### src/rtl/dilithium_pkg.sv
// Shared Dilithium constants: modulus, lane/word geometry, loader state encoding
// and the 6-bit bit-reversal helper used for NTT-ordered addressing.
package dilithium_pkg;

  localparam int unsigned DIL_Q   = 32'd8380417;
  localparam int          LANE_W  = 24;
  localparam int          WORD_W  = 96;
  localparam int          LANES   = WORD_W / LANE_W;
  localparam int          ADDR_W  = 6;

  typedef enum logic [1:0] {
    ST_IDLE  = 2'd0,
    ST_LOAD  = 2'd1,
    ST_FLUSH = 2'd2
  } load_state_e;

  function automatic logic [ADDR_W-1:0] bit_rev6(input logic [ADDR_W-1:0] w);
    logic [ADDR_W-1:0] r;
    for (int i = 0; i < ADDR_W; i++) begin
      r[i] = w[ADDR_W-1-i];
    end
    return r;
  endfunction

endpackage

### src/rtl/poly_loader.sv
// Packs a stream of 24-bit coefficients into 96-bit BRAM words, natural or bit-reversed order.
// Define POLY_LOADER_SIGNED_EN to accept two's-complement coefficients mapped into [0, Q).
module poly_loader
  import dilithium_pkg::*;
#(
  parameter int unsigned Q      = DIL_Q,
  parameter int unsigned NWORDS = 64
) (
  input  logic                 clk,
  input  logic                 rst,
  input  logic                 start,
  input  logic                 bitrev,
  input  logic                 hold,
  input  logic                 in_valid,
  input  logic [LANE_W-1:0]    in_data,
  output logic                 in_ready,
  output logic [ADDR_W-1:0]    addr,
  output logic                 we,
  output logic [WORD_W-1:0]    di,
  output logic                 done,
  output logic                 err
);

  localparam logic [LANE_W-1:0] Q_L = LANE_W'(Q);

  load_state_e         r_state;
  load_state_e         w_state_next;
  logic [1:0]          r_lane;
  logic [ADDR_W-1:0]   r_word;
  logic                r_bitrev;
  logic [LANE_W-1:0]   r_part [LANES-1];
  logic [ADDR_W-1:0]   r_addr;
  logic                r_we;
  logic [WORD_W-1:0]   r_di;
  logic                r_done;
  logic                r_err;

  logic                w_accept;
  logic                w_lane_last;
  logic                w_word_last;
  logic                w_oor;
  logic [LANE_W-1:0]   w_coef;

  assign in_ready    = (r_state == ST_LOAD) & ~hold & ~rst;
  assign w_accept    = in_valid & in_ready;
  assign w_lane_last = (r_lane == 2'd3);
  assign w_word_last = (r_word == ADDR_W'(NWORDS - 1));

`ifdef POLY_LOADER_SIGNED_EN
  // Lowest accepted negative value is -(Q-1); anything below it is out of range.
  localparam logic [LANE_W-1:0] NEG_MIN = LANE_W'(32'd1 - 32'(Q));
  logic w_neg;
  assign w_neg  = in_data[LANE_W-1];
  assign w_oor  = w_neg ? ($signed(in_data) < $signed(NEG_MIN)) : (in_data >= Q_L);
  assign w_coef = (w_neg && !w_oor) ? (in_data + Q_L) : in_data;
`else
  assign w_oor  = (in_data >= Q_L);
  assign w_coef = in_data;
`endif

  always_ff @(posedge clk) begin
    if (rst) begin
      r_state <= ST_IDLE;
    end else begin
      r_state <= w_state_next;
    end
  end

  always_comb begin
    w_state_next = r_state;
    case (r_state)
      ST_IDLE: begin
        if (start) w_state_next = ST_LOAD;
      end
      ST_LOAD: begin
        if (start) w_state_next = ST_LOAD;
        else if (w_accept && w_lane_last && w_word_last) w_state_next = ST_FLUSH;
      end
      ST_FLUSH: begin
        w_state_next = start ? ST_LOAD : ST_IDLE;
      end
      default: w_state_next = ST_IDLE;
    endcase
  end

  // Lanes 0..2 are buffered; lane 3 goes straight into the output word.
  for (genvar gi = 0; gi < LANES - 1; gi++) begin : g_lane
    always_ff @(posedge clk) begin
      if (rst || start) begin
        r_part[gi] <= '0;
      end else if (w_accept && r_lane == 2'(gi)) begin
        r_part[gi] <= w_coef;
      end
    end
  end

  always_ff @(posedge clk) begin
    if (rst) begin
      r_lane   <= '0;
      r_word   <= '0;
      r_bitrev <= 1'b0;
      r_addr   <= '0;
      r_we     <= 1'b0;
      r_di     <= '0;
      r_done   <= 1'b0;
      r_err    <= 1'b0;
    end else begin
      r_we   <= 1'b0;
      r_done <= 1'b0;
      if (start) begin
        // Restart wins over a same-cycle accept: the partial word is dropped.
        r_lane   <= '0;
        r_word   <= '0;
        r_bitrev <= bitrev;
        r_err    <= 1'b0;
      end else if (w_accept) begin
        r_err  <= r_err | w_oor;
        r_lane <= r_lane + 2'd1;
        if (w_lane_last) begin
          r_we   <= 1'b1;
          r_di   <= {w_coef, r_part[2], r_part[1], r_part[0]};
          r_addr <= r_bitrev ? bit_rev6(r_word) : r_word;
          r_word <= w_word_last ? '0 : r_word + ADDR_W'(1);
          r_done <= w_word_last;
        end
      end
    end
  end

  assign addr = r_addr;
  assign we   = r_we;
  assign di   = r_di;
  assign done = r_done;
  assign err  = r_err;

endmodule

### config.mk
export PLATFORM = asap7
export DESIGN_NAME = poly_loader
export DESIGN_NICKNAME = d
export VERILOG_FILES = /design/src/rtl/dilithium_pkg.sv /design/src/rtl/poly_loader.sv
export SDC_FILE = /design/constraint.sdc
export NUM_CORES = 1
export LEC_CHECK = 0
export BUFFER_PORTS_ARGS = -buffer_cell BUFx4_ASAP7_75t_R
export CELL_PAD_IN_SITES_DETAIL_PLACEMENT = 0
export CELL_PAD_IN_SITES_GLOBAL_PLACEMENT = 2
export CORE_MARGIN = 1
export CORE_UTILIZATION = 34
export CORNER = BC
export CTS_CLUSTER_DIAMETER = 8
export DETAILED_ROUTE_END_ITERATION = 16
export PLACE_DENSITY = 0.8
export SLEW_MARGIN = 20
export SYNTH_ARGS = -nofsm -noshare
export SYNTH_HDL_FRONTEND = slang
export SYNTH_SLANG_ARGS = --single-unit
### constraint.sdc
# times in ps, capacitances in fF
create_clock -name clk -period 190 [get_ports clk]
set_input_delay 28.5 -clock clk [delete_from_list [all_inputs] [get_ports clk]]
set_output_delay 28.5 -clock clk [all_outputs]
set_load 0.5 [all_outputs]
### asap7_excerpts/config.mk
# Excerpt of asap7/config.mk
# The design's config.mk overrides what is set with ?=.
export DONT_USE_CELLS          = *x1p*_ASAP7* *xp*_ASAP7*
export DONT_USE_CELLS          += SDF* ICG*
export PLACE_DENSITY ?= 0.60
export MIN_ROUTING_LAYER       ?= M2
export MIN_CLK_ROUTING_LAYER   ?= M4
export MAX_ROUTING_LAYER       ?= M7
### asap7_excerpts/tech.lef
# Excerpt of asap7/lef/asap7_tech_1x_201209.lef
LAYER M2
  TYPE ROUTING ;
  DIRECTION HORIZONTAL ;
  WIDTH 0.018 ;
  PITCH 0.045 0.036 ;
END M2
LAYER M3
  TYPE ROUTING ;
  DIRECTION VERTICAL ;
  PITCH 0.036 ;
  WIDTH 0.018 ;
END M3
LAYER M4
  TYPE ROUTING ;
  DIRECTION HORIZONTAL ;
  PITCH 0.048 ;
  WIDTH 0.024 ;
END M4
LAYER M5
  TYPE ROUTING ;
  DIRECTION VERTICAL ;
  PITCH 0.048 ;
  WIDTH 0.024 ;
END M5
LAYER M6
  TYPE ROUTING ;
  DIRECTION HORIZONTAL ;
  PITCH 0.064 ;
  WIDTH 0.032 ;
END M6
LAYER M7
  TYPE ROUTING ;
  DIRECTION VERTICAL ;
  PITCH 0.064 ;
  WIDTH 0.032 ;
  TYPE ROUTING ;
  DIRECTION VERTICAL ;
END M7
# Excerpt of asap7/lef/asap7sc7p5t_28_R_1x_220121a.lef
SITE asap7sc7p5t
  CLASS CORE ;
  SIZE 0.054 BY 0.270 ;
END asap7sc7p5t
### asap7_excerpts/setRC.tcl
# Excerpt of asap7/setRC.tcl
# Resistance in kohm and capacitance in fF, per um of wire. Final timing uses extracted values instead.
set_layer_rc -layer M2 -resistance 4.62311E-02 -capacitance 1.84542E-01
set_layer_rc -layer M3 -resistance 3.63251E-02 -capacitance 1.53955E-01
set_layer_rc -layer M4 -resistance 2.03083E-02 -capacitance 1.89434E-01
set_layer_rc -layer M5 -resistance 1.93005E-02 -capacitance 1.71593E-01
set_layer_rc -layer M6 -resistance 1.18619E-02 -capacitance 1.76146E-01
set_layer_rc -layer M7 -resistance 1.25311E-02 -capacitance 1.47030E-01
set_wire_rc -signal -resistance 3.23151E-02 -capacitance 1.73323E-01
set_wire_rc -clock -resistance 5.13971E-02 -capacitance 1.44549E-01
### asap7_excerpts/cells.lib
/* Parts of the Liberty data used for synthesis and timing (excerpt, values as in the source). It
   holds, for a selection of cell families, the type with the most instances after synthesis of run
   1. Some cells of the worst setup path after layout of run 1 are included. Some of that path's
   arcs have their delay table, in full. Where several tables fit an arc's edges, the slowest sets
   its delay; tables that set no delay on this path are left out. Units and nominal conditions, the
   same in each file, are given once. Other cells, attributes and tables are omitted. */
/* asap7/lib/NLDM/asap7sc7p5t_INVBUF_RVT_FF_nldm_220122.lib.gz */
library (asap7sc7p5t_INVBUF_RVT_FF_nldm_211120) {
  delay_model : table_lookup;
  capacitive_load_unit (1,ff);
  leakage_power_unit : "1pW";
  time_unit : "1ps";
  voltage_unit : "1V";
  nom_temperature : 0;
  nom_voltage : 0.77;
  operating_conditions (PVT_0P77V_0C) {
    process : 1;
    temperature : 0;
    voltage : 0.77;
  }
  lu_table_template (delay_template_7x7_x1) {
    variable_1 : input_net_transition;
    variable_2 : total_output_net_capacitance;
  }
  cell (BUFx3_ASAP7_75t_R) {
    area : 0.08748;
    pin (Y) {
      direction : output;
      function : "A";
      timing () {
        related_pin : "A";
        timing_sense : positive_unate;
        timing_type : combinational;
        cell_fall (delay_template_7x7_x1) {
          index_1 ("5, 10, 20, 40, 80, 160, 320");
          index_2 ("1.44, 2.88, 5.76, 11.52, 23.04, 46.08, 92.16");
          values ( \
            "12.1753, 13.7857, 16.5021, 21.2998, 30.376, 48.2728, 83.9723", \
            "13.7892, 15.4008, 18.1104, 22.91, 31.9999, 49.9048, 85.5989", \
            "16.8735, 18.4813, 21.196, 26.0084, 35.091, 52.977, 88.6855", \
            "21.4569, 23.1935, 26.0286, 30.9357, 40.0614, 57.9568, 93.6266", \
            "27.9178, 29.7985, 32.795, 37.8172, 47.0131, 64.9496, 100.498", \
            "36.7644, 38.8452, 42.1467, 47.4446, 56.6964, 74.5096, 110.114", \
            "49.6091, 51.953, 55.6697, 61.3955, 71.0156, 88.8578, 124.479" \
          );
        }
      }
    }
    pin (A) {
      direction : input;
      capacitance : 0.693513;
    }
  }
  cell (INVx1_ASAP7_75t_R) {
    area : 0.04374;
    leakage_power () {
      value : 32.6162;
    }
    pin (Y) {
      direction : output;
      function : "!A";
    }
    pin (A) {
      direction : input;
      capacitance : 0.683716;
    }
  }
}
/* asap7/lib/NLDM/asap7sc7p5t_OA_RVT_FF_nldm_211120.lib.gz */
library (asap7sc7p5t_OA_RVT_FF_nldm_211120) {
  lu_table_template (delay_template_7x7_x1) {
    variable_1 : input_net_transition;
    variable_2 : total_output_net_capacitance;
  }
  cell (OA211x2_ASAP7_75t_R) {
    area : 0.11664;
    pin (Y) {
      direction : output;
      function : "(A1 * B * C) + (A2 * B * C)";
      timing () {
        related_pin : "B";
        timing_sense : positive_unate;
        timing_type : combinational;
        when : "(A1 * A2 * C)";
        cell_fall (delay_template_7x7_x1) {
          index_1 ("5, 10, 20, 40, 80, 160, 320");
          index_2 ("1.44, 2.88, 5.76, 11.52, 23.04, 46.08, 92.16");
          values ( \
            "25.5709, 28.4498, 33.0229, 40.6906, 54.6497, 81.6411, 135.344", \
            "27.1545, 30.0301, 34.6137, 42.2793, 56.2518, 83.2508, 136.919", \
            "30.2822, 33.1619, 37.7473, 45.4664, 59.4371, 86.4662, 140.152", \
            "37.2423, 40.0897, 44.6696, 52.339, 66.1468, 93.1346, 146.809", \
            "48.6831, 51.7503, 56.5542, 64.3494, 78.3568, 105.297, 158.872", \
            "65.2794, 68.6959, 73.9071, 82.1731, 96.3258, 123.216, 176.919", \
            "90.0987, 93.9446, 99.7867, 108.586, 123.282, 150.49, 204.032" \
          );
        }
      }
    }
    pin (A1) {
      direction : input;
      capacitance : 0.541166;
    }
    pin (A2) {
      direction : input;
      capacitance : 0.570419;
    }
    pin (B) {
      direction : input;
      capacitance : 0.437017;
    }
    pin (C) {
      direction : input;
      capacitance : 0.447261;
    }
  }
}
/* asap7/lib/NLDM/asap7sc7p5t_SIMPLE_RVT_FF_nldm_211120.lib.gz */
library (asap7sc7p5t_SIMPLE_RVT_FF_nldm_250407) {
  cell (OR4x1_ASAP7_75t_R) {
    area : 0.10206;
    cell_leakage_power : 68.2901;
    leakage_power () {
      value : 68.2901;
    }
    pin (Y) {
      direction : output;
      function : "(A) + (B) + (C) + (D)";
    }
    pin (A) {
      direction : input;
      capacitance : 0.65693;
    }
    pin (B) {
      direction : input;
      capacitance : 0.613645;
    }
    pin (C) {
      direction : input;
      capacitance : 0.612334;
    }
    pin (D) {
      direction : input;
      capacitance : 0.630443;
    }
  }
}
/* asap7/lib/NLDM/asap7sc7p5t_SEQ_RVT_FF_nldm_220123.lib */
library (asap7sc7p5t_SEQ_RVT_FF_nldm_220123) {
  lu_table_template (delay_template_7x7) {
    variable_1 : input_net_transition;
    variable_2 : total_output_net_capacitance;
  }
  cell (DFFHQNx1_ASAP7_75t_R) {
    area : 0.2916;
    leakage_power () {
      value : 150.698;
    }
    pin (QN) {
      direction : output;
      function : "IQN";
      timing () {
        related_pin : "CLK";
        timing_sense : non_unate;
        timing_type : rising_edge;
        cell_fall (delay_template_7x7) {
          index_1 ("5, 10, 20, 40, 80, 160, 320");
          index_2 ("0.72, 1.44, 2.88, 5.76, 11.52, 23.04, 46.08");
          values ( \
            "32.221, 35.789, 41.5655, 50.4255, 65.2031, 92.4605, 145.878", \
            "33.746, 37.3171, 43.095, 51.954, 66.7169, 93.9906, 147.409", \
            "36.461, 40.0331, 45.8049, 54.6668, 69.46, 96.7046, 150.123", \
            "40.3932, 43.9543, 49.7248, 58.5865, 73.3693, 100.627, 154.045", \
            "45.564, 49.1282, 54.8955, 63.7651, 78.5317, 105.809, 159.231", \
            "52.3004, 55.8437, 61.6145, 70.4879, 85.2735, 112.537, 165.966", \
            "60.604, 64.1543, 69.9242, 78.7897, 93.5819, 120.861, 174.31" \
          );
        }
      }
    }
    pin (CLK) {
      direction : input;
      capacitance : 0.52201;
    }
    pin (D) {
      direction : input;
      capacitance : 0.62135;
    }
    ff (IQN,IQNN) {
      clocked_on : "CLK";
      next_state : "!D";
    }
  }
}
* Yosys cells after proc, flatten, opt, wreduce, memory -nomap -nowiden
Memory sizes are Yosys's and may differ from the RTL's. A register that Yosys moved wholly into a read port is not among the register bits.
Cells that the tools add are included.
** Operators by class
- Add/subtract/negate cells :: 2
- Magnitude comparators :: 1
- Equal/unequal tests :: 8
- Mux-type cells :: 22
- Bitwise logic cells :: 12
- Reduce and logical (&&, ||, !) cells :: 14
** Operators with widths (count)
- $mux 24 :: 3
- $ge 24x23->1 const B :: 1
- $mux 1 :: 13
- $mux 6 :: 2
- $add 6x1->6 const B :: 1
- $eq 2x2->1 const B :: 3
- $eq 6x6->1 const B :: 1
- $mux 2 :: 3
- $pmux 2 s3 :: 1
- $logic_and 1x1->1 :: 5
- $not 1->1 :: 5
- $eq 2x1->1 const B :: 2
- $logic_not 2->1 :: 2
- $or 1x1->1 :: 4
- $reduce_and 2->1 :: 2
- $reduce_or 4->1 :: 1
- $and 1x1->1 :: 3
- $ne 3x2->1 const B :: 1
- $reduce_and 3->1 :: 1
- $reduce_or 3->1 :: 1
- $add 2x1->2 const B :: 1
- $ne 2x2->1 const B :: 1
- $reduce_or 2->1 :: 1
- $logic_or 1x1->1 :: 1
** Word-level totals
- Register bits after elaboration :: 116
- Bits in writable memories :: 72
- Input bits :: 30
- Output and inout bits :: 106
- Word-level logic and storage cells :: 69
- Memories kept :: 1
** Memory list
- r_part :: words 3, bits a word 24, read ports 3, clocked after Yosys merged registers in 3, wr ports 3, line poly_loader.sv:31 : logic [LANE_W-1:0] r_part [LANES-1];

* Logic depth before layout (Yosys ltp)
Gate-level depths: netlist of run 1.
- Depth after elaboration :: 9
- Depth in mapped cells :: 8
- Mapped depth without buffers :: 5

* Worst setup path before layout of run 1
No wires, ideal clock.
- Kind :: register to register
- Start :: register r_lane[0]
- End :: register r_di[0] (netlist: di[0]), read port of r_part
- Setup time :: 15.2 ps
- Data arrival time :: 188.3 ps
- Required time :: 174.8 ps
- Setup slack :: -13.5 ps
- Stages on the path, launching flop included :: 7
- Path buffers :: 2
- Clock period less this slack :: 203.5 ps
- Path through :: DFFHQNx1 -> INVx1 -> AND5x1 -> AND3x1 -> BUFx2 -> BUFx2 -> OA211x2
** Between the ends
- Longest elaborated chain between the ends :: 2
** RTL lines
- from (decl) :: line poly_loader.sv:28 : logic [1:0] r_lane;
- from (signal assigned) :: line poly_loader.sv:118 : r_lane <= r_lane + 2'd1;
- $eq 2x2->1 :: line poly_loader.sv:46 : assign w_lane_last = (r_lane == 2'd3);
- $reduce_and 3->1 (no source line)
- to (decl) :: line poly_loader.sv:34 : logic [WORD_W-1:0] r_di;
Every way passes these cells.
A chain may end at the register's enable or synchronous reset.

* Worst setup path after layout of run 1
- Start :: register r_state[0]
- End :: register r_di[21] (netlist: di[21]), read port of r_part
** Between the ends
- Longest elaborated chain between the ends :: 5
** RTL lines
- from (decl) :: line poly_loader.sv:26 : load_state_e r_state;
- from (signal assigned) :: line poly_loader.sv:65 : r_state <= w_state_next;
- $eq 2x1->1 :: line poly_loader.sv:44 : assign in_ready = (r_state == ST_LOAD) & ~hold & ~rst;
- $and 1x1->1 (2 in a row) :: line poly_loader.sv:44
- $and 1x1->1 :: line poly_loader.sv:45 : assign w_accept = in_valid & in_ready;
- $reduce_and 3->1 (no source line)
Every way passes these cells.

* Cells and area after synthesis of run 1, for the excerpt's cell types
** Cells by type
- INVx1 :: count 191, area 8.354 µm²
- DFFHQNx1 :: count 188, area 54.821 µm²
- OR4x1 :: count 106, area 10.818 µm²
- OA211x2 :: count 99, area 11.547 µm²
- BUFx3 :: count 1, area 0.087 µm²
- other types (20) :: count 312, area 34.525 µm²
- all cells :: count 897, area 120.154 µm²

* Slew, load and delay along the final worst setup path of run 1
With extracted wires. A load is pins plus wire; the timer also models wire resistance, so a delay can differ from the table's value at that load.
** Launch
- Kind :: register to register
- Clock arrival at the launching flip-flop :: 64.8 ps
** Arcs
- DFFHQNx1 :: timing arc CLK->QN, edge in and out rise->fall, wire delay to the input 0.0 ps, slew at the input 15.1 ps, load 3.06 fF, cell delay 45.0 ps
- OR5x2 :: timing arc C->Y, edge in and out fall->fall, wire delay to the input 0.2 ps, slew at the input 26.0 ps, load 2.11 fF, cell delay 42.4 ps
- BUFx6f :: timing arc A->Y, edge in and out fall->fall, wire delay to the input 0.1 ps, slew at the input 15.6 ps, load 6.98 fF, cell delay 16.3 ps
- BUFx3 :: timing arc A->Y, edge in and out fall->fall, wire delay to the input 2.3 ps, slew at the input 12.6 ps, load 14.97 fF, cell delay 23.4 ps
- OR4x1 :: timing arc A->Y, edge in and out fall->fall, wire delay to the input 5.8 ps, slew at the input 35.5 ps, load 0.95 fF, cell delay 30.1 ps
- OA211x2 :: timing arc B->Y, edge in and out fall->fall, wire delay to the input 0.1 ps, slew at the input 11.9 ps, load 0.65 fF, cell delay 26.2 ps
** End of the path
- Data arrival time :: 256.7 ps
- Required time :: 250.7 ps
- Setup slack :: -6.0 ps

==> metrics.log, run 1 <==
INFO  metric globalRoute.totalOverflow = 0
INFO  metric clkSlewWorstSetupHoldPaths = 15 ps
INFO  metric critical_path.startpoint_type = register
INFO  metric min_period = 196 ps
INFO  metric average_routed_wire_per_standard_cell = 2.62 um
INFO  metric final_core_util = 43.5%
INFO  metric detailed_place_hpwl = 2130 um
INFO  metric preCtsSetupSlack = -20.4 ps
INFO  metric die_h = 20.8 um
INFO  metric cell_at_the_slowest_stage_of_the_critical_path = DFFHQNx1
INFO  metric report.final.slew_viol_count = 0
INFO  metric drt_drc_violations_left = 0
INFO  metric path_delay_family = simple AND/OR/NAND/NOR gates
INFO  metric crit_required = 251 ps
INFO  metric synth-warning-count = 2
INFO  metric ys_seq_area_share = 45.6%
INFO  metric coreArea = 349 sq um
INFO  metric peakVddDrop = 7380 uV
INFO  metric io_buffers = 135
INFO  metric vias_per_cell = 7.36
INFO  metric power_leakage = 103 nW
INFO  metric post_synth_inst_count = 897
INFO  metric timing.critical_path.cells = OR5x2 > BUFx6f > BUFx3 > OR4x1 > OA211x2
INFO  metric antennaDiodeCount = 0
INFO  metric sequentialPowerShare = 47.3%
INFO  metric combPwrFrac = 5.5%
INFO  metric net_sw_share = 23.2%
INFO  metric power_density = 20800 nW/um^2
INFO  metric rows = 69
INFO  metric cts_made_buffers = 17
INFO  metric pin_count_of_the_biggest_net_entering_global_routing = 39
INFO  metric global_route.usage.total = 8.95%
INFO  metric post_synth_instance_area = 120 sq um
INFO  metric worst_slew_margin_rel = 75.4%
INFO  metric avgSynthCellArea = 0.134 sq um
INFO  metric cts_root_buffer = BUFx4
INFO  metric finalWirelength = 3280 um
INFO  metric cts_num_sinks = 188
INFO  metric failing_checks = negative setup slack
INFO  metric critPathMaxFanout = 18
INFO  metric final.period_utilization = 103%
INFO  metric global_route_wire_length_before_repair = 4800 um
INFO  metric cell_internal_pwr = 0.00243 W
INFO  metric drive_above_1_share = 39.8%
INFO  metric die_w = 20.8 um
INFO  metric initial_utilization = 34.4%
INFO  metric drt_iter0_drc = 266
INFO  metric p_sw = 0.000736 W
INFO  metric synth_cell_types = 25
INFO  metric maximum_clock_rate = 5.10 GHz
INFO  metric routed-via-count = 9226
INFO  metric post-route-worst-setup-slack = -6.04 ps
INFO  metric share_clk_of_total_power = 47.2%
INFO  metric synthesis.nets = 927
INFO  metric worst_slew_pin_slew = 78.8 ps
INFO  metric critPathKind = register to register
INFO  metric grt_setup_unrepaired = yes
INFO  metric die_area = 433 sq um
INFO  metric areaGrowthSynthToFinish = 26.4%
INFO  metric worst_hold_path_type = primary input to register
INFO  metric tritoncts = done
INFO  metric final_cell_mix = INVx1, DFFHQNx1, BUFx4
INFO  metric skew = 4.39 ps
INFO  metric setup.worst_path.end_class = register
INFO  metric cts-htree-levels = 4
INFO  metric final_net_count = 1133
INFO  metric antenna_violating_nets_post_route = 0
INFO  metric synth.ff_latch_count = 188
INFO  metric critical_path.max_stage_delay = 45 ps
INFO  metric crit_arrival = 257 ps
INFO  metric clock_path_buffers = 2
INFO  metric cap_viol_max_count = 0
INFO  metric clkLatencyLatePin = 65 ps
INFO  metric grt_pass1_vias = 8194
INFO  metric outcome = finished with violations
INFO  metric timing.critical_path.buf_inv = 2
INFO  metric timing.final.hold_violations = 0
INFO  metric detail_route.first_pass.iterations = 4
INFO  metric final_weighted_congestion_in_routability_driven_placement = 0.563
INFO  metric ios = 136
INFO  metric finalSetupViolCount = 53
-- Yosys cell counts, drive strengths merged --
library cell | n | share of area (%)
AOI211 | 73 | 11
OR4 | 106 | 9.0
OR5 | 7 | 0.68
DFFHQN | 188 | 46
AND2 | 14 | 1.0
OA21 | 1 | 0.085
AO31 | 2 | 0.39
INV | 191 | 7.0
AND5 | 4 | 0.39
OA211 | 99 | 9.6
NOR2 | 3 | 0.22
OA31 | 1 | 0.18
AND3 | 8 | 0.58
AO21 | 81 | 5.9
OAI21 | 8 | 0.78
OR3 | 4 | 0.29
OR2 | 9 | 0.66
BUF | 89 | 6.2
XNOR2 | 1 | 0.13
NAND2 | 1 | 0.073
AND4 | 6 | 0.51
NOR3 | 1 | 0.13
-- path summary, 6_finish.rpt --
path              slack, ps          start       endpoint  cells after the start
setup / recovery         -6     r_state[0]         di[21]                      5
hold reg to reg          47  r_part[1][12]  r_part[1][12]                      2
hold / removal            3    in_data[16]  r_part[0][16]                      3
setup reg to reg         -6     r_state[0]         di[21]                      5
-- power by group through the flow --
| stage | clock network [W] | registers [W] | logic, W |
|---|---|---|---|
| after detailed placement | 0 | 0.00155 | 0.000138 |
| after CTS | 0.00151 | 0.00150 | 0.000171 |
| after floorplan | 0 | 0.00155 | 0.0000757 |
| after global routing | 0.00155 | 0.00150 | 0.000180 |
| after global placement | 0 | 0.00155 | 0.000139 |
| final | 0.00149 | 0.00150 | 0.000173 |
-- per-layer routing --
| layer | share of wire (%) | routed length, um | track usage (%) | vias to the layer above |
|---|---|---|---|---|
| M3 | 48 | 1570 | 17.4 | 539 |
| M2 | 41 | 1340 | 21.9 | 5044 |
| M6 | 0 | 0 | 0 | 0 |
| M1 | - | - | - | 3544 |
| M7 | 0 | 0 | 0 | - |
| M4 | 8.7 | 285 | 2.14 | 99 |
| M5 | 2.7 | 88 | 2.08 | 0 |
-- cell type report --
| class | instances | area (sq um) |
|---|---|---|
| multi-input cells | 429 | 50.1 |
| well taps | 138 | 4.02 |
| repair buffers | 276 | 27.5 |
| clock inverters | 8 | 1.56 |
| inverters | 191 | 8.41 |
| fillers | 1702 | 197 |
| flip-flops and latches | 188 | 54.8 |
| clock buffers | 24 | 5.50 |
-- worst reg2reg max path, stage delays in order (launching register included) --
cell	delay, ps
DFFHQNx1	45
OR5x2	43
BUFx6f	16
BUFx3	26
OR4x1	36
OA211x2	26
-- registers in the layout, indices dropped and copies added, names as in the netlist --
name,flops
r_bitrev,1
r_part,72
err,1
we,1
di,96
addr,6
done,1
r_lane,2
r_word,6
r_state,2
-- through the flow --
step	setup TNS (ps)	hold WS, ps	cells	power, W	cell area [sq um]
2_1_floorplan	-144	32.1	897	0.00163	121
3_3_place_gp	-1459	46.3	1142	0.00169	138
3_5_place_dp	-1651	46.7	1142	0.00169	138
4_1_cts	-49.1	0.0392	1238	0.00318	150
5_1_grt	-303	0.513	1254	0.00323	152
6_report	-133	3.21	1254	0.00317	152
-- repair_timing --
action                                  CTS  global route
cloned                                    0             6
endpoints found under the hold margin    76             5
pin swaps                                 1            15
hold buffers                             63             3
gates resized for setup                   7            24
setup buffers                             1             8
endpoints found under the setup margin   70            96
-- cell families after synthesis --
logic type      count (synthesis)  synth area share [%]
buf+inv                       280                  13.1
compound gates                265                  27.6
flops                         188                  45.6
simple gates                  163                  13.6
xor+xnor                        1                 0.133
No activity file was read; power rests on OpenSTA's default activity.
==> inputs of run 2 (changes only) <==
BUFFER_PORTS_ARGS = not set   (was -buffer_cell BUFx4_ASAP7_75t_R)
CORE_UTILIZATION = 37   (was 34)
DONT_BUFFER_PORTS = 1   (was not set)
HOLD_SLACK_MARGIN = 12.0   (was not set)
==> run 2 against run 1 <==
The run still ends with negative setup slack unresolved. Sequential power about the same. Sequential share of layout area is 4.1 points higher. Maximum frequency shrank 3.8%. Die area down 7.3%. Clock power shrank 4%. Sequential cell count did not move. Routed wire length fell by 2.9%. Critical endpoint is now di[34]. Largest cell class unchanged.
==> metrics.log, run 2 (synthesis results as in run 1) <==
INFO  metric outcome = finished with violations (unchanged)
INFO  metric failing_checks = negative setup slack (unchanged)
INFO  metric share_clk_of_total_power = 46.3% (was 47.2%)
INFO  metric nFillCells = 1552 (was 1702)
INFO  metric worst_hold_path_type = primary input to register (unchanged)
INFO  metric setup.worst_path.end_class = register (unchanged)
INFO  metric detailed_place_hpwl = 1950 um (was 2130 um)
INFO  metric sequentialPowerShare = 48.5% (was 47.3%)
INFO  metric grt_setup_unrepaired = yes (unchanged)
INFO  metric final_common_cell = INVx1
INFO  metric route.m4.wl = 358 um (was 285 um)
INFO  metric maximum_clock_rate = 4.91 GHz (was 5.10 GHz)
INFO  metric post_dp_cell_area = 121 sq um (was 138 sq um)
INFO  metric die_h = 20.0 um (was 20.8 um)
INFO  metric largest_register_ff_count = 96 (unchanged)
INFO  metric worst_slew_margin_rel = 19.1% (was 75.4%)
INFO  metric combPwrFrac = 5.2% (was 5.5%)
INFO  metric critical_path.startpoint_type = register (unchanged)
INFO  metric critPathKind = register to register (unchanged)
INFO  metric crit_arrival = 264 ps (was 257 ps)
INFO  metric routed-via-count = 8914 (was 9226)
INFO  metric die_area = 401 sq um (was 433 sq um)
INFO  metric final_weighted_congestion_in_routability_driven_placement = 0.555 (was 0.563)
INFO  metric cell_at_the_slowest_stage_of_the_critical_path = DFFHQNx2 (was DFFHQNx1)
INFO  metric p_sw = 0.000708 W (was 0.000736 W)
INFO  metric detail_route.wirelength.m2 = 1260 um (was 1340 um)
INFO  metric worst-r2r-setup-slack = -14 ps (was -6 ps)
INFO  metric peakVddDrop = 7370 uV (was 7380 uV)
INFO  metric total_power = 0.00309 W (was 0.00317 W)
INFO  metric global_route_wire_length_before_repair = 4720 um (was 4800 um)
INFO  metric average_routed_wire_per_standard_cell = 2.83 um (was 2.62 um)
INFO  metric global_route.usage.total = 9.51% (was 8.95%)
INFO  metric antennaDiodeCount = 0 (unchanged)
INFO  metric timing.final.hold_violations = 0 (unchanged)
INFO  metric critPathMaxFanout = 44 (was 18)
INFO  metric power_density = 22700 nW/um^2 (was 20800 nW/um^2)
INFO  metric rr_startpoint = r_lane[0] (was r_state[0])
INFO  metric cts_num_sinks = 188 (unchanged)
INFO  metric tritoncts = done (unchanged)
INFO  metric finalSetupViolCount = 141 (was 53)
INFO  metric hp-start = in_valid (was in_data[16])
INFO  metric finalWirelength = 3190 um (was 3280 um)
INFO  metric layout.cell_area.non_filler = 136 sq um (was 152 sq um)
INFO  metric vias_per_cell = 7.92 (was 7.36)
INFO  metric cell_internal_pwr = 0.00238 W (was 0.00243 W)
INFO  metric final.period_utilization = 107% (was 103%)
INFO  metric post_layout_nonfiller_instances = 1125 (was 1254)
INFO  metric drt_drc_violations_left = 0 (unchanged)
INFO  metric io_buffers = 0 (was 135)
INFO  metric cts_root_buffer = BUFx4 (unchanged)
INFO  metric clock_path_buffers = 2 (unchanged)
INFO  metric grt_pass1_vias = 7782 (was 8194)
INFO  metric clkLatencyLatePin = 64 ps (was 65 ps)
INFO  metric power_leakage = 85.0 nW (was 103 nW)
INFO  metric final_net_count = 1010 (was 1133)
INFO  metric crit_required = 250 ps (was 251 ps)
INFO  metric cap_viol_max_count = 0 (unchanged)
INFO  metric net_sw_share = 22.9% (was 23.2%)
INFO  metric rows = 66 (was 69)
INFO  metric dpl.cell_count = 974 (was 1142)
INFO  metric final_cell_mix = INVx1, DFFHQNx1, BUFx2 (was INVx1, DFFHQNx1, BUFx4)
INFO  metric m3_routed_wl = 1460 um (was 1570 um)
INFO  metric final-seq-area = 54.9 sq um (was 54.8 sq um)
INFO  metric regToRegEndpoint = di[34] (was di[21])
INFO  metric worst_slew_pin_slew = 259 ps (was 78.8 ps)
INFO  metric globalRoute.totalOverflow = 0 (unchanged)
INFO  metric antenna_violating_nets_post_route = 0 (unchanged)
INFO  metric pin_count_of_the_biggest_net_entering_global_routing = 105 (was 39)
INFO  metric final_core_util = 42.5% (was 43.5%)
INFO  metric min_to = r_word[2] (was r_part[0][16])
INFO  metric clkSlewWorstSetupHoldPaths = 16 ps (was 15 ps)
INFO  metric logic_depth_of_the_worst_register_to_register_path = 4 (was 5)
INFO  metric initial_utilization = 37.5% (was 34.4%)
INFO  metric areaGrowthSynthToFinish = 13.4% (was 26.4%)
INFO  metric coreArea = 320 sq um (was 349 sq um)
INFO  metric cts-htree-levels = 4 (unchanged)
INFO  metric min_period = 204 ps (was 196 ps)
INFO  metric timing.hold.ws = 14.4 ps (was 3.21 ps)
INFO  metric multi_input_area = 50.1 sq um (about the same)
INFO  metric critical_path.max_stage_delay = 51 ps (was 45 ps)
INFO  metric timing.critical_path.cells = OR5x2 > BUFx12f > OR4x1 > OA211x2 (was OR5x2 > BUFx6f > BUFx3 > OR4x1 > OA211x2)
INFO  metric drive_above_1_share = 32.4% (was 39.8%)
INFO  metric detail_route.first_pass.iterations = 4 (unchanged)
INFO  metric post-route-worst-setup-slack = -13.8 ps (was -6.04 ps)
INFO  metric die_w = 20.0 um (was 20.8 um)
INFO  metric drt_iter0_drc = 237 (was 266)
INFO  metric ios = 136 (unchanged)
INFO  metric skew = 4.76 ps (was 4.39 ps)
INFO  metric report.final.slew_viol_count = 0 (unchanged)
INFO  metric cts_made_buffers = 17 (unchanged)
INFO  metric min_delay_path_depth = 4 (was 3)
[run 2: cell types whose count changed in the layout (fill, tap and decap cells not counted), moves of 3 or more]
cell,delta
AND2x2,-3
BUFx3,-22
BUFx12f,-3
BUFx4,-134
BUFx6f,-15
AND2x4,+3
BUFx2,+52
[run 2: power by group through the flow]
stage | combinational [W] | clock, W | sequential [W]
floorplan | 0.0000757 | 0 | 0.00155
global placement | 0.0000643 | 0 | 0.00155
detailed placement | 0.0000646 | 0 | 0.00155
CTS | 0.000156 | 0.00144 | 0.00150
global route | 0.000165 | 0.00148 | 0.00150
finish | 0.000160 | 0.00143 | 0.00150
[run 2: worst max-delay path: cells and delay by family (launching register included)]
kind | cells | cell delay, ps
AO/OA/AOI/OAI | 1 | 27
buffers and inverters | 1 | 21
flip-flops | 1 | 51
AND/OR/NAND/NOR | 2 | 80
[run 2: cell type report]
| class | instances | area share [%] |
|---|---|---|
| inverter | 191 | 6.18 |
| clock inverter | 7 | 0.685 |
| clock buffer | 25 | 3.94 |
| sequential | 188 | 40.2 |
| multi-input combinational | 429 | 36.8 |
| timing repair buffer | 153 | 9.35 |
| tap | 132 | 2.82 |
[run 2: routing by layer]
| metal | part of all wire, % | vias up | GRT usage (%) |
|---|---|---|---|
| M1 | - | 3298 | - |
| M2 | 40 | 4957 | 22.4 |
| M3 | 46 | 547 | 17.6 |
| M4 | 11 | 112 | 4.11 |
| M5 | 3.2 | 0 | 2.49 |
| M6 | 0 | 0 | 0 |
| M7 | 0 | - | 0 |
[run 2: worst max-delay path by stage]
stage                from     end  slack (ps)  cells after the start
2_1_floorplan  r_state[1]  di[41]          -4                      7
3_3_place_gp    r_lane[0]  di[31]          -5                      4
3_5_place_dp    r_lane[0]  di[34]          -5                      4
4_1_cts         r_lane[0]  di[67]         0.2                      4
5_1_grt         r_lane[0]  di[32]          -8                      4
6_report        r_lane[0]  di[34]         -14                      4
[run 2: per-stage QoR]
step                      setup slack, ps  TNS, ps
after floorplan                     -4.28     -144
after global placement              -4.55    -98.7
after detailed placement            -4.72     -140
after CTS                           0.187        0
after global routing                -8.19     -505
final                               -13.8     -818
[run 2: repair_timing]
action                                  4_1_cts  5_1_grt
pin swaps                                     0        2
endpoints found under the hold margin       187        1
endpoints found under the setup margin       13      156
hold buffers                                118        1
setup buffers                                 0        0
cloned                                        0        0
==> inputs of run 3 (changes only) <==
ABC_AREA = 1   (was not set)
==> run 3 against run 2 <==
The run still ends with negative setup slack unresolved. Via count is 12% lower. Design area up 0.57%. Die area down 2.0%. Largest cell class unchanged. Largest power group unchanged.
==> metrics.log, run 3 <==
INFO  metric outcome = finished with violations (unchanged)
INFO  metric failing_checks = negative setup slack (unchanged)
INFO  metric critical_path.startpoint_type = register (unchanged)
INFO  metric final.setup.tns = -85.8 ps (was -818 ps)
INFO  metric setup.worst_path.end_class = register (unchanged)
INFO  metric clkLatencyLatePin = 68 ps (was 64 ps)
INFO  metric layout.cell_area.non_filler = 137 sq um (was 136 sq um)
INFO  metric avgSynthCellArea = 0.135 sq um (was 0.134 sq um)
INFO  metric final_cell_mix = DFFHQNx1, NAND2x1, INVx1 (was INVx1, DFFHQNx1, BUFx2)
INFO  metric synth_commonest_cells = DFFHQNx1, NAND2x1, INVx1 (was INVx1, DFFHQNx1, OR4x1)
INFO  metric detail_route.wirelength.m2 = 1150 um (was 1260 um)
INFO  metric initial_utilization = 37.7% (was 37.5%)
INFO  metric post_synth_instance_area = 118 sq um (was 120 sq um)
INFO  metric worst_hold_path_type = primary input to register (unchanged)
INFO  metric antenna_violating_nets_post_route = 0 (unchanged)
INFO  metric synthXorXnorAreaFrac = 0.682% (was 0.133%)
INFO  metric drt_iter0_drc = 136 (was 237)
INFO  metric tritoncts = done (unchanged)
INFO  metric clkSlewWorstSetupHoldPaths = 15 ps (was 16 ps)
INFO  metric cts_num_sinks = 188 (unchanged)
INFO  metric globalRoute.totalOverflow = 0 (unchanged)
INFO  metric synthesis.nets = 898 (was 927)
INFO  metric skew = 9.33 ps (was 4.76 ps)
INFO  metric synth-warning-count = 2 (unchanged)
INFO  metric final_net_count = 1019 (was 1010)
INFO  metric clock_path_buffers = 2 (unchanged)
INFO  metric maximum_clock_rate = 5.13 GHz (was 4.91 GHz)
INFO  metric antennaDiodeCount = 0 (unchanged)
INFO  metric grt_pass1_vias = 7021 (was 7782)
INFO  metric total_power = 0.00301 W (was 0.00309 W)
INFO  metric average_routed_wire_per_standard_cell = 2.34 um (was 2.83 um)
INFO  metric drt_drc_violations_left = 0 (unchanged)
INFO  metric vias_per_cell = 6.93 (was 7.92)
INFO  metric detailed_place_hpwl = 1730 um (was 1950 um)
INFO  metric power_density = 21900 nW/um^2 (was 22700 nW/um^2)
INFO  metric final_core_util = 44.0% (was 42.5%)
INFO  metric min_period = 195 ps (was 204 ps)
INFO  metric final.period_utilization = 103% (was 107%)
INFO  metric finalSetupViolCount = 30 (was 141)
INFO  metric finalWirelength = 2650 um (was 3190 um)
INFO  metric nFillCells = 1574 (was 1552)
INFO  metric yosys_most_used_dff = DFFHQNx1 (unchanged)
INFO  metric grt_setup_unrepaired = yes (unchanged)
INFO  metric post_dp_cell_area = 121 sq um (about the same)
INFO  metric post-route-worst-setup-slack = -4.94 ps (was -13.8 ps)
INFO  metric synth-async-reset-ratio = 0% (unchanged)
INFO  metric route.m4.wl = 210 um (was 358 um)
INFO  metric synthMostInstantiatedCell = DFFHQNx1 (was INVx1)
INFO  metric critPathMaxFanout = 72 (was 44)
INFO  metric rows = 65 (was 66)
INFO  metric cts_root_buffer = BUFx4 (unchanged)
INFO  metric post_synth_inst_count = 868 (was 897)
INFO  metric die_w = 19.8 um (was 20.0 um)
INFO  metric global_route_wire_length_before_repair = 3880 um (was 4720 um)
INFO  metric die_h = 19.8 um (was 20.0 um)
INFO  metric ys_seq_area_share = 46.6% (was 45.6%)
INFO  metric coreArea = 312 sq um (was 320 sq um)
INFO  metric synth_comb_area_leader = simple AND/OR/NAND/NOR gates (was compound AO/OA/AOI/OAI gates)
INFO  metric peakVddDrop = 10200 uV (was 7370 uV)
INFO  metric critPathKind = register to register (unchanged)
INFO  metric yosys.area_share.adder = 0% (unchanged)
INFO  metric synth.ff_latch_count = 188 (unchanged)
INFO  metric final_common_cell = DFFHQNx1 (was INVx1)
INFO  metric die_area = 393 sq um (was 401 sq um)
INFO  metric m3_routed_wl = 1190 um (was 1460 um)
INFO  metric cap_viol_max_count = 0 (unchanged)
INFO  metric cts_made_buffers = 17 (unchanged)
INFO  metric report.final.slew_viol_count = 0 (unchanged)
INFO  metric synth_cell_types = 24 (was 25)
INFO  metric synth_largest_type_area_fraction = 46.6% (was 45.6%)
INFO  metric timing.final.hold_violations = 0 (unchanged)
INFO  metric cts-htree-levels = 4 (unchanged)
INFO  metric power_leakage = 86.5 nW (was 85.0 nW)
INFO  metric areaGrowthSynthToFinish = 16.6% (was 13.4%)
INFO  metric final_weighted_congestion_in_routability_driven_placement = 0.550 (was 0.555)
INFO  metric io_buffers = 0 (unchanged)
INFO  metric post_synth_main_area_contributors = DFFHQNx1, AOI21x1, NAND2x1 (was DFFHQNx1, AOI211x1, OA211x2)
INFO  metric pin_count_of_the_biggest_net_entering_global_routing = 107 (was 105)
INFO  metric crit_arrival = 247 ps (was 264 ps)
INFO  metric global_route.usage.total = 7.97% (was 9.51%)
INFO  metric drive_above_1_share = 23.0% (was 32.4%)
INFO  metric largest_register_ff_count = 96 (unchanged)
INFO  metric routed-via-count = 7840 (was 8914)
INFO  metric ios = 136 (unchanged)
INFO  metric worst_slew_pin_slew = 216 ps (was 259 ps)
INFO  metric synthSimpleGateAreaFrac = 21.8% (was 13.6%)
INFO  metric worst_slew_margin_rel = 32.5% (was 19.1%)
INFO  metric detail_route.first_pass.iterations = 4 (unchanged)
INFO  metric most_area_hungry_cell_type_in_the_yosys_netlist = DFFHQNx1 (unchanged)
INFO  metric area_fraction_in_compound_gates_after_synthesis = 21.1% (was 27.6%)
INFO  metric crit_required = 243 ps (was 250 ps)
==> run 3: changes by cell type in the layout (fill, tap and decap cells not counted), moves of 45 or more <==
cell | before | now
AO21x1 | 81 | 7
AOI211x1 | 73 | 0
AOI21x1 | 0 | 110
INVx1 | 187 | 142
NAND2x1 | 1 | 144
OA211x2 | 99 | 0
OAI22x1 | 0 | 72
==> run 3: area by class of cell <==
cell class | instances | area, sq um | share of cell area [%]
flip-flops and latches | 188 | 54.8 | 40.0
multi-input cells | 472 | 51.4 | 37.5
repair buffers | 166 | 15.2 | 11.1
inverters | 144 | 6.33 | 4.62
clock buffers | 22 | 4.62 | 3.37
well taps | 130 | 3.79 | 2.77
clock inverters | 9 | 0.904 | 0.660
==> run 3: report_power, final <==
part	leakage (nW)	switching, W	internal, W
clock network	5.15	0.000607	0.000722
logic	50.3	0.000113	0.0000657
registers	31.0	0.00000460	0.00149
total	86.5	0.000725	0.00228
==> run 3: per-stage QoR <==
stage | setup WS, ps | instances | hold slack (ps)
CTS | -0.641 | 1097 | -29.7
detailed placement | -1.06 | 978 | 33.9
global route | -5.97 | 1131 | 1.89
floorplan | 2.14 | 868 | 32.9
global placement | 2.33 | 978 | 33.7
finish | -4.94 | 1131 | 3.96
==> run 3: final timing paths <==
path | slack [ps] | cells past startpoint | end | start
max reg2reg | -5 | 5 | di[62] | r_lane[0]
min | 4 | 4 | r_part[2][17] | start
max | -5 | 5 | di[62] | r_lane[0]
min reg2reg | 34 | 1 | r_part[0][15] | r_part[0][15]
==> run 3: timing repair <==
item	4_1_cts	5_1_grt
resized for setup	1	28
pin swaps	2	11
setup endpoints to repair	58	154
endpoints found under the hold margin	186	152
gates cloned	0	5
setup buffers	3	3
hold buffers	85	27
==> run 3: kinds of logic (layout without fill, tap and decap cells) <==
kind of cell,after synthesis,after routing
DFF,188,188
and+or+nand+nor,270,270
AOI/OAI and AO/OA,197,197
buffers and inverters,208,341
xor gates and xnor gates,5,5
==> run 3: worst max-delay path: stages, from the launching register on <==
cell	delay [ps]
DFFHQNx1	41
INVx2	13
NAND2x2	10
BUFx10	22
OR4x1	42
AOI21x1	9
==> run 3: metal layers <==
layer | up-vias | share of wire [%] | track usage (%)
M3 | 351 | 45 | 14.9
M4 | 103 | 7.9 | 3.17
M5 | 0 | 3.7 | 1.98
M2 | 4314 | 43 | 18.9
M1 | 3072 | - | -
M6 | 0 | 0 | 0
M7 | - | 0 | 0
